## config.mk

```make
export PLATFORM = ihp-sg13g2
export DESIGN_NAME = uart_tx_arbiter
export DESIGN_NICKNAME = d
export VERILOG_FILES = /design/src/rtl/uart_pkg.sv /design/src/rtl/uart_tx_arbiter_rr.sv /design/src/rtl/uart_tx_arbiter.sv
export SDC_FILE = /design/constraint.sdc
export NUM_CORES = 1
export LEC_CHECK = 0
export ABC_CLOCK_PERIOD_IN_PS = 1250
export BUFFER_PORTS_ARGS = -buffer_cell sg13g2_buf_2
export CAP_MARGIN = 15
export CORE_AREA = 20 20 83 86
export CTS_CLUSTER_SIZE = 4
export DETAILED_ROUTE_END_ITERATION = 6
export DIE_AREA = 0 0 103 106
export PLACE_DENSITY_LB_ADDON = 0.05
export SLEW_MARGIN = 20
export SYNTH_ARGS = -nofsm -noshare
export SYNTH_HDL_FRONTEND = slang
export SYNTH_HIERARCHICAL = 1
export SYNTH_SLANG_ARGS = --single-unit
```

## constraint.sdc

```tcl
create_clock -name clk -period 1.25 [get_ports clk]
set_input_delay 0.1875 -clock clk [delete_from_list [all_inputs] [get_ports clk]]
set_output_delay 0.1875 -clock clk [all_outputs]
set_load 0.1 [all_outputs]
```

## src/rtl/uart_pkg.sv

```systemverilog
// Shared constants and types for the board UART path: FSM state encoding and
// the baud-rate figures used by the TX/RX shifters.
package uart_pkg;

    localparam logic [1:0] ST_IDLE      = 2'd0;
    localparam logic [1:0] ST_START     = 2'd1;
    localparam logic [1:0] ST_WAIT_BUSY = 2'd2;
    localparam logic [1:0] ST_WAIT_DONE = 2'd3;

    localparam int CLK_FREQ     = 100_000_000;
    localparam int BAUD         = 9600;
    localparam int CLKS_PER_BIT = 10416;

    typedef enum logic [1:0] {
        IDLE      = ST_IDLE,
        START     = ST_START,
        WAIT_BUSY = ST_WAIT_BUSY,
        WAIT_DONE = ST_WAIT_DONE
    } tx_state_t;

endpackage

```

## src/rtl/uart_tx_arbiter_rr.sv

```systemverilog
// Two-way round-robin pick: combinational, one-hot result; the last-served
// pointer lives in the caller.
module rr_arbiter2 (
    input  logic [1:0] valid,
    input  logic       last,
    output logic [1:0] pick
);

    // Single requester wins outright; on a tie the source not served last wins.
    always_comb begin
        pick = 2'b00;
        case (valid)
            2'b01:   pick = 2'b01;
            2'b10:   pick = 2'b10;
            2'b11:   pick = last ? 2'b01 : 2'b10;
            default: pick = 2'b00;
        endcase
    end

endmodule

```

## src/rtl/uart_tx_arbiter.sv

```systemverilog
// Shares one UART transmitter between the RX echo (source 0) and the button
// message generator (source 1), one byte per start pulse.
module uart_tx_arbiter
    import uart_pkg::*;
#(
    parameter int START_TIMEOUT = 16
) (
    input  logic       clk,
    input  logic       reset,
    input  logic       s0_valid,
    input  logic [7:0] s0_data,
    output logic       s0_ready,
    input  logic       s1_valid,
    input  logic [7:0] s1_data,
    output logic       s1_ready,
    output logic [7:0] tx_data,
    output logic       tx_start,
    input  logic       tx_busy,
    output logic [1:0] grant,
    output logic       timeout_err
);

    localparam int               CNT_W    = $clog2(START_TIMEOUT + 1);
    localparam logic [CNT_W-1:0] CNT_LAST = CNT_W'(START_TIMEOUT - 1);
    localparam logic [CNT_W-1:0] CNT_MAX  = {CNT_W{1'b1}};
    localparam logic [CNT_W-1:0] CNT_ONE  = CNT_W'(1);

    tx_state_t        state_r, state_nxt_s;
    logic [CNT_W-1:0] cnt_r, cnt_nxt_s;
    logic             last_r, last_nxt_s;
    logic [7:0]       tx_data_r, tx_data_nxt_s;
    logic [1:0]       grant_r, grant_nxt_s;
    logic             tx_start_r, tx_start_nxt_s;
    logic             timeout_r, timeout_nxt_s;
    logic [1:0]       pick_s;
    logic             idle_s;

    rr_arbiter2 u_rr (
        .valid (({s1_valid, s0_valid})),
        .last  (last_r),
        .pick  (pick_s)
    );

    assign idle_s      = (state_r == IDLE);
    assign s0_ready    = pick_s[0] & idle_s & ~reset;
    assign s1_ready    = pick_s[1] & idle_s & ~reset;
    assign tx_data     = tx_data_r;
    assign tx_start    = tx_start_r;
    assign grant       = grant_r;
    assign timeout_err = timeout_r;

    // Next-state and next-output logic; every output is registered below.
    always_comb begin
        state_nxt_s    = state_r;
        cnt_nxt_s      = cnt_r;
        last_nxt_s     = last_r;
        tx_data_nxt_s  = tx_data_r;
        grant_nxt_s    = grant_r;
        tx_start_nxt_s = 1'b0;
        timeout_nxt_s  = 1'b0;
        case (state_r)
            IDLE: begin
                if (pick_s != 2'b00) begin
                    tx_data_nxt_s  = pick_s[1] ? s1_data : s0_data;
                    grant_nxt_s    = pick_s;
                    last_nxt_s     = pick_s[1];
                    tx_start_nxt_s = 1'b1;
                    state_nxt_s    = START;
                end else begin
                    state_nxt_s    = IDLE;
                end
            end
            START: begin
                cnt_nxt_s   = '0;
                state_nxt_s = WAIT_BUSY;
            end
            WAIT_BUSY: begin
                if (tx_busy) begin
                    state_nxt_s = WAIT_DONE;
                end else if (cnt_r >= CNT_LAST) begin
                    timeout_nxt_s = 1'b1;
                    grant_nxt_s   = 2'b00;
                    state_nxt_s   = IDLE;
                end else if (cnt_r != CNT_MAX) begin
                    cnt_nxt_s = cnt_r + CNT_ONE;
                end else begin
                    cnt_nxt_s = cnt_r;
                end
            end
            WAIT_DONE: begin
                if (!tx_busy) begin
                    grant_nxt_s = 2'b00;
                    state_nxt_s = IDLE;
                end else begin
                    state_nxt_s = WAIT_DONE;
                end
            end
            default: begin
                grant_nxt_s = 2'b00;
                state_nxt_s = IDLE;
            end
        endcase
    end

    // State, pointer, counter and output registers.
    always_ff @(posedge clk or posedge reset) begin
        if (reset) begin
            state_r    <= IDLE;
            cnt_r      <= '0;
            last_r     <= 1'b1;
            tx_data_r  <= 8'h00;
            grant_r    <= 2'b00;
            tx_start_r <= 1'b0;
            timeout_r  <= 1'b0;
        end else begin
            state_r    <= state_nxt_s;
            cnt_r      <= cnt_nxt_s;
            last_r     <= last_nxt_s;
            tx_data_r  <= tx_data_nxt_s;
            grant_r    <= grant_nxt_s;
            tx_start_r <= tx_start_nxt_s;
            timeout_r  <= timeout_nxt_s;
        end
    end

endmodule
```

## ihp-sg13g2_excerpts/config.mk

```make
# Some lines of ihp-sg13g2/config.mk
# The design's config.mk overrides what is set with ?=.
export DONT_USE_CELLS += \
sg13g2_lgcp_1 \
sg13g2_sighold \
sg13g2_slgcp_1 \
sg13g2_dfrbp_2
export IO_PLACER_V ?= Metal2
export IO_PLACER_H ?= Metal3
export CORE_MARGIN ?= 17.5
export PLACE_DENSITY ?= 0.65
export MIN_ROUTING_LAYER    ?= Metal2
export MAX_ROUTING_LAYER    ?= Metal5
```

## ihp-sg13g2_excerpts/tech.lef

```lef
# Some lines of ihp-sg13g2/lef/sg13g2_tech.lef
LAYER Metal2
  TYPE ROUTING ;
  DIRECTION VERTICAL ;
  PITCH 0.48 ;
  WIDTH 0.20 ;
END Metal2
LAYER Metal3
  TYPE ROUTING ;
  DIRECTION HORIZONTAL ;
  PITCH 0.42 ;
  WIDTH 0.20 ;
END Metal3
LAYER Metal4
  TYPE ROUTING ;
  DIRECTION VERTICAL ;
  PITCH 0.48 ;
  WIDTH 0.20 ;
END Metal4
LAYER Metal5
  TYPE ROUTING ;
  DIRECTION HORIZONTAL ;
  PITCH 0.42 ;
  WIDTH 0.20 ;
END Metal5
# Some lines of ihp-sg13g2/lef/sg13g2_stdcell.lef
SITE CoreSite
  CLASS CORE ;
  SIZE 0.48 BY 3.78 ;
END CoreSite
```

## ihp-sg13g2_excerpts/setRC.tcl

```tcl
# Some lines of ihp-sg13g2/setRC.tcl
# kohm/um and pF/um, for estimates until the routed wires are extracted.
set_layer_rc -layer Metal2 -resistance 2.53519E-03 -capacitance 1.69121E-04
set_layer_rc -layer Metal3 -resistance 1.54329E-03 -capacitance 1.82832E-04
set_layer_rc -layer Metal4 -resistance 6.31424E-04 -capacitance 1.66454E-04
set_layer_rc -layer Metal5 -resistance 6.84051E-04 -capacitance 8.57431E-05
set_wire_rc -signal -resistance 2.07259E-03 -capacitance 1.73072E-04
set_wire_rc -clock -resistance 2.48603E-03 -capacitance 1.44812E-04
```

## ihp-sg13g2_excerpts/cells.lib

```liberty
/* An excerpt, not the whole library; the values are those that the flow read. It holds, for a
   selection of cell families, the type with the most total area after synthesis. It also covers
   part of the worst setup path after synthesis. Some of that path's arcs have their delay table, in
   full. The other tables are samples, cut to their first index points. Everything else is left out.
   */
/* ihp-sg13g2/lib/sg13g2_stdcell_typ_1p20V_25C.lib */
library (sg13g2_stdcell_typ_1p20V_25C) {
  delay_model : table_lookup;
  capacitive_load_unit (1,pf);
  leakage_power_unit : "1pW";
  time_unit : "1ns";
  voltage_unit : "1V";
  nom_temperature : 25;
  nom_voltage : 1.2;
  operating_conditions (sg13g2_stdcell_typ_1p20V_25C) {
    process : 1;
    temperature : 25;
    voltage : 1.2;
  }
  lu_table_template (TIMING_DELAY_7x7ds1) {
    variable_1 : input_net_transition;
    variable_2 : total_output_net_capacitance;
  }
  power_lut_template (passive_POWER_7x1ds1) {
    variable_1 : input_transition_time;
  }
  cell (sg13g2_a21oi_1) {
    area : 9.072;
    cell_leakage_power : 114.477;
    pin (Y) {
      direction : "output";
      function : "!((A1*A2)+B1)";
    }
    pin (A1) {
      direction : "input";
      capacitance : 0.00301392;
    }
    pin (A2) {
      direction : "input";
      capacitance : 0.00304949;
    }
    pin (B1) {
      direction : "input";
      capacitance : 0.00287829;
    }
  }
  cell (sg13g2_and2_1) {
    area : 9.072;
    pin (X) {
      direction : "output";
      function : "(A*B)";
      timing () {
        related_pin : "B";
        timing_sense : positive_unate;
        timing_type : combinational;
        cell_rise (TIMING_DELAY_7x7ds1) {
          index_1 ("0.0186, 0.0966, 0.174, 0.3294, 0.6408, 1.263, 2.5074");
          index_2 ("0.001, 0.0234, 0.039, 0.0648, 0.108, 0.18, 0.3");
          values ( \
            "0.0708644, 0.139707, 0.183297, 0.254913, 0.374553, 0.573992, 0.906072", \
            "0.101782, 0.171414, 0.21506, 0.286705, 0.406499, 0.60576, 0.938076", \
            "0.12286, 0.19369, 0.237393, 0.309169, 0.428788, 0.628273, 0.960245", \
            "0.153264, 0.226618, 0.270243, 0.341977, 0.461873, 0.661303, 0.993491", \
            "0.194895, 0.275986, 0.319144, 0.390797, 0.510158, 0.709518, 1.04161", \
            "0.249501, 0.343695, 0.388548, 0.460117, 0.57928, 0.778562, 1.11102", \
            "0.321032, 0.436225, 0.485923, 0.559083, 0.679413, 0.879465, 1.2122" \
          );
        }
      }
    }
    pin (A) {
      direction : "input";
      capacitance : 0.00254256;
    }
    pin (B) {
      direction : "input";
      capacitance : 0.00253612;
    }
  }
  cell (sg13g2_dfrbpq_1) {
    area : 48.9888;
    cell_leakage_power : 510.516;
    pin (Q) {
      direction : "output";
      function : "IQ";
    }
    pin (CLK) {
      direction : "input";
      capacitance : 0.00276968;
      internal_power () {
        rise_power (passive_POWER_7x1ds1) {
          index_1 ("0.0186, 0.0966, 0.174");
          values ( \
            "0.0110468, 0.0106605, 0.0106869" \
          );
        }
      }
    }
    pin (D) {
      direction : "input";
      capacitance : 0.00141962;
    }
    pin (RESET_B) {
      direction : "input";
      capacitance : 0.00508666;
    }
    ff (IQ,IQN) {
      clear : "RESET_B'";
      clocked_on : "CLK";
      next_state : "D";
    }
  }
  cell (sg13g2_mux2_1) {
    area : 18.144;
    cell_leakage_power : 246.339;
    pin (X) {
      direction : "output";
      function : "(!S*A0)+(S*A1)";
    }
    pin (A0) {
      direction : "input";
      capacitance : 0.00278055;
    }
    pin (A1) {
      direction : "input";
      capacitance : 0.00288461;
    }
    pin (S) {
      direction : "input";
      capacitance : 0.00505031;
    }
  }
  cell (sg13g2_nand2_1) {
    area : 7.2576;
    pin (Y) {
      direction : "output";
      function : "!(A*B)";
      timing () {
        related_pin : "A";
        timing_sense : negative_unate;
        timing_type : combinational;
        cell_fall (TIMING_DELAY_7x7ds1) {
          index_1 ("0.0186, 0.0966, 0.174, 0.3294, 0.6408, 1.263, 2.5074");
          index_2 ("0.001, 0.0234, 0.039, 0.0648, 0.108, 0.18, 0.3");
          values ( \
            "0.0301493, 0.124142, 0.187883, 0.29313, 0.469409, 0.762919, 1.25192", \
            "0.0529312, 0.165599, 0.230177, 0.335584, 0.511926, 0.805905, 1.2946", \
            "0.0657727, 0.201198, 0.27019, 0.377409, 0.55381, 0.84744, 1.33675", \
            "0.083334, 0.257155, 0.338092, 0.455491, 0.636576, 0.930417, 1.41947", \
            "0.108238, 0.339725, 0.442995, 0.58445, 0.789091, 1.09727, 1.58804", \
            "0.142924, 0.458353, 0.594399, 0.778627, 1.03151, 1.38982, 1.91688", \
            "0.191579, 0.617376, 0.80621, 1.05328, 1.38733, 1.84044, 2.47157" \
          );
        }
      }
    }
    pin (A) {
      direction : "input";
      capacitance : 0.00288593;
    }
    pin (B) {
      direction : "input";
      capacitance : 0.00297812;
    }
  }
  cell (sg13g2_o21ai_1) {
    area : 9.072;
    cell_leakage_power : 126.64;
    pin (Y) {
      direction : "output";
      function : "!((A1+A2)*B1)";
    }
    pin (A1) {
      direction : "input";
      capacitance : 0.00337155;
    }
    pin (A2) {
      direction : "input";
      capacitance : 0.0033406;
    }
    pin (B1) {
      direction : "input";
      capacitance : 0.00320963;
    }
  }
}
```

The excerpt's cells in the synthesized netlist --
Cells by type:
- dfrbpq_1 | count 20, area of all instances 979.8 um^2
- mux2_1 | count 16, area of all instances 290.3 um^2
- a21oi_1 | count 6, area of all instances 54.4 um^2
- o21ai_1 | count 5, area of all instances 45.4 um^2
- nand2_1 | count 6, area of all instances 43.5 um^2
- and2_1 | count 2, area of all instances 18.1 um^2
- types not in the excerpt (15) | count 39, area of all instances 380.9 um^2
- all cells | count 94, area of all instances 1812.5 um^2

Worst setup path after synthesis, arc by arc --
No wires, ideal clock.
Launch: kind reg2out, launch clock arrival 0.0000 ns
Arc by arc:
- dfrbpq_1 | pins CLK -> Q, transitions rise -> fall, input transition 0.0000 ns, fanout 1, load capacitance 0.0028 pF, cell delay 0.1498 ns
- inv_1 | pins A -> Y, transitions fall -> rise, input transition 0.0197 ns, fanout 3, load capacitance 0.0083 pF, cell delay 0.0420 ns
- nand2b_1 | pins A_N -> Y, transitions rise -> rise, input transition 0.0417 ns, fanout 1, load capacitance 0.0026 pF, cell delay 0.0666 ns
- and2_1 | pins B -> X, transitions rise -> rise, input transition 0.0241 ns, fanout 4, load capacitance 0.0126 pF, cell delay 0.1089 ns
- nand2_1 | pins A -> Y, transitions rise -> fall, input transition 0.0638 ns, fanout 2, load capacitance 0.0058 pF, cell delay 0.0655 ns
- nor2_1 | pins B -> Y, transitions fall -> rise, input transition 0.0524 ns, fanout 1, load capacitance 0.1000 pF, cell delay 0.6242 ns
At the end point: arrival 1.0570 ns, data required time 1.0625 ns, path slack 0.0054 ns

==> run summary <==
The run finished with clean final reports. The count of H-tree levels built during CTS is 2. Measured along the y axis, the die boundary spans 106 um. For this run, the slowest stage of the critical path takes 0.18 ns.

The average routed wire per standard cell came out at 25.4 um. The initial antenna violation count came out at 0. The synthesized area came out at 1810 um^2. The setup check on the worst reg-to-reg path leaves a slack of 0.17 ns.

During placement, the flow inserted port buffers numbering 34. The portion of synthesized cell area occupied by the leading cell type is 0.541. At the pin with the least slew margin, the transition time is 0.232 ns. The area enclosed by the die boundary is 10900 um^2. The critical path is of the reg -> out type. The biggest area contributor in the post-synthesis netlist is dfrbpq_1.

The number of cells on the worst reg-to-reg path came out at 5. The critical path arrival is 0.96 ns. The clock tree from TritonCTS is done. Once layout is done, the placed cells without fillers occupy 2230 um^2. After filler insertion, the fill cell instance count of the layout stands at 209.

The worst slack on hold paths is 0.223 ns. The final setup violation count came out at 0. The via count of the first global-routing pass is 841. The largest voltage drop on the vdd net is 7.69 mV. The final clock skew came out at 0.00735 ns. The area taken by flip-flops and latches is 980 um^2. The area growth from synthesis to layout is 22.9%. The clock drives 20 sinks. The first-pass detailed-route iteration total came out at 4. The number of placement rows came out at 16.

The number of maximum-capacitance constraint violations is 0. The die boundary width is 103 um. The nature of the critical path startpoint is a register.

The total global routing track utilization is 0.0477. The max-slew violation total from the final report came to 0. The global placement routability congestion is 0.527. The synthesized design contains 20 register bits. The post-detailed-placement half-perimeter wirelength came out at 2890 um. Synthesis handed over a netlist of 94 instances. The remaining number of nets flagged by the antenna check after routing came out at 0. In this run, distinct cell masters in the synthesized netlist total 21. Data on the critical path is required at its endpoint by 1.06 ns. STA classifies the critical path endpoint as a primary output. In this run the mean area of a mapped cell was 19.3 um^2. The max-fanout violation count was 0.

Of the total power, the share spent switching nets is 0.405. After detailed placement, the total cell area comes to 2180 um^2. The worst hold path was traced through 3 stages.

After synthesis, the cell types taking the most area are dfrbpq_1 54%, mux2_1 16%, a21oi_1 3.0%. The I/O pin count is 35. The internal portion of the total power is 0.00168 W. Broken down by cell family, the worst path's largest delay share belongs to simple AND/OR/NAND/NOR gates. The maximum clock frequency is 874 MHz.

The net count of the finished layout is 161. Setup repair after global routing left no endpoint under its margin. The slowest stage of the critical path belongs to the cell dfrbpq_1. The worst hold path belongs to the class in -> reg. The part of the total power dissipated in the clock network came out at 0.073. The post-placement cell count is 133. The hold violation count in the final report is 0.

Dividing total power by cell area gives a power density of 1270 nW/um^2. The share of the cycle needed by the critical path after routing came out at 0.915. The floorplan core area is 3770 um^2. The worst hold path startpoint is tx_busy.

The total CTS buffers is 5. The leakage dissipation is 108 nW. The initial core utilization is 0.480.

The critical path goes through inv_1, nand2b_1, and2_1, nand2_1, nor2_1, buf_4. Of all nets on the critical path, the largest fanout is 4. The CTS root buffer is buf_2. In this run the critical register-to-register path is captured at tx_data[2]. The Yosys warning count came out at 4. The net switching power of the design is 0.00115 W.

The share of total power in combinational logic came out at 0.448. The fraction of layout cells with a size suffix above 1 is 0.297. The first global-routing pass estimated 5460 um of wire.

The multi-input combinational cells in the finished layout cover a total of 751 um^2. The number of antenna diodes in the final layout is 0. The clock latency at the later pin of the worst-skew pair is 0.19 ns.

The number of buffers and inverters on the critical path is 2. In the routed design, unresolved DRC markers number 0. The smallest clock period supported by the final layout is computed as 1.14 ns. The final instance count without filler cells is 138.

The maximum number of pins on one net before global-route repair came out at 9. The routed layout has 779 vias. The detailed router's first-iteration violation count is 26. The global route total overflow is 0. Once the clock tree was built, the setup fixing pass inserted 0 buffers. The post-layout utilization of the core came out at 0.590.

The via-per-instance ratio came out at 5.64. The net count after synthesis is 115. Of the synthesized area, sequential elements account for 0.541. For the final routed database, the setup TNS stands at 0 ns. The headroom to the max-slew limit is 0.907.

The share of total power dissipated in sequential elements is 0.478. The clock transition at the registers of the reported paths came out at 0.06 ns. In this run the critical register-to-register path is launched from last_r. For hold timing, the worst endpoint is timeout_err.

The maximum clock path buffer count is 2. The design received a total of 0 well taps at floorplan. The total wire length came out at 3510 um.
metal layers:
layer	GRT usage	up-vias	routed length [um]
Metal3	0.0665	6	1410
Metal2	0.135	337	2050
Metal5	0	-	0
Metal4	0	0	48
Metal1	-	436	-
power groups by stage:
| stage | Clock, W | Combinational (W) | Sequential [W] |
|---|---|---|---|
| 3_3_place_gp | 0 | 0.00126 | 0.00136 |
| 4_1_cts | 0.000215 | 0.00128 | 0.00135 |
| 2_1_floorplan | 0 | 0.000445 | 0.00192 |
| 6_report | 0.000208 | 0.00127 | 0.00135 |
| 3_5_place_dp | 0 | 0.00127 | 0.00137 |
| 5_1_grt | 0.000235 | 0.00135 | 0.00137 |
layout make-up:
cell class              count  area share
flip-flops and latches     20       0.440
multi-input cells          63       0.337
repair buffers             42       0.183
clock buffers               5      0.0204
inverters                   8      0.0195
state kept, by name (all words and copies together) (netlist names):
register and cells:
timeout_err 1, tx_start 1, grant 2, tx_data 8, cnt_r 5, state_r 2
last_r 1
synthesized netlist by cell type:
cell and instances:
nand3_1 3, a21oi_1 6, nor3_1 1, mux2_1 16
a22oi_1 2, dfrbpq_1 20, nor2b_1 3, and4_1 1
o21ai_1 5, buf_2 1, nor3_2 1, nor2_1 3
inv_1 8, and2_1 2, buf_4 2, and3_1 3
nand4_1 3, nand2_1 6, nor2_2 1, a221oi_1 3
nand2b_1 4
cell families after synthesis:
group | share of synthesized area
AO/OA/AOI/OAI | 0.0911
multiplexers | 0.160
AND/OR/NAND/NOR | 0.163
buffers and inverters | 0.0450
flip-flops | 0.541
cell usage in the layout, fill, tap and decap left out:
cell type and n:
buf_2 37, dfrbpq_1 20, mux2_1 16, inv_1 8, buf_1 8, nand2_1 6, a21oi_1 6, o21ai_1 5
nand2b_1 4, nand4_1 3, nor2b_1 3, nand3_1 3, and3_1 3, a221oi_1 3, nor2_1 3, a22oi_1 2
and2_1 2, nor2_2 1, nor3_2 1, and4_1 1, nor3_1 1, buf_4 1, buf_16 1
how the worst max path moves through the flow:
stage	depth (start not counted)	endpoint	slack (ns)	start
global route	6	s0_ready	0.03	last_r
detailed placement	6	tx_data[2]	0.16	s1_valid
global placement	6	tx_data[6]	0.20	s1_valid
finish	6	s0_ready	0.11	last_r
CTS	6	s0_ready	0.05	last_r
floorplan	5	s0_ready	0.005	last_r
worst register-to-register path: stages, from the launching register on:
cell and delay [ns]:
dfrbpq_1 0.18, inv_1 0.05, a21oi_1 0.15, o21ai_1 0.16, buf_1 0.20, mux2_1 0.21
through the flow:
step / power [W] / worst slack (ns)
3_5_place_dp: 0.00264 / 0.159
4_1_cts: 0.00285 / 0.0513
6_report: 0.00283 / 0.106
5_1_grt: 0.00296 / 0.0292
2_1_floorplan: 0.00236 / 0.00545
3_3_place_gp: 0.00262 / 0.199
repair_timing:
item	CTS	global route
hold buffers	0	0
gates resized for setup	0	1
endpoints found under the setup margin	0	1
(Power assumes the default switching activity.)
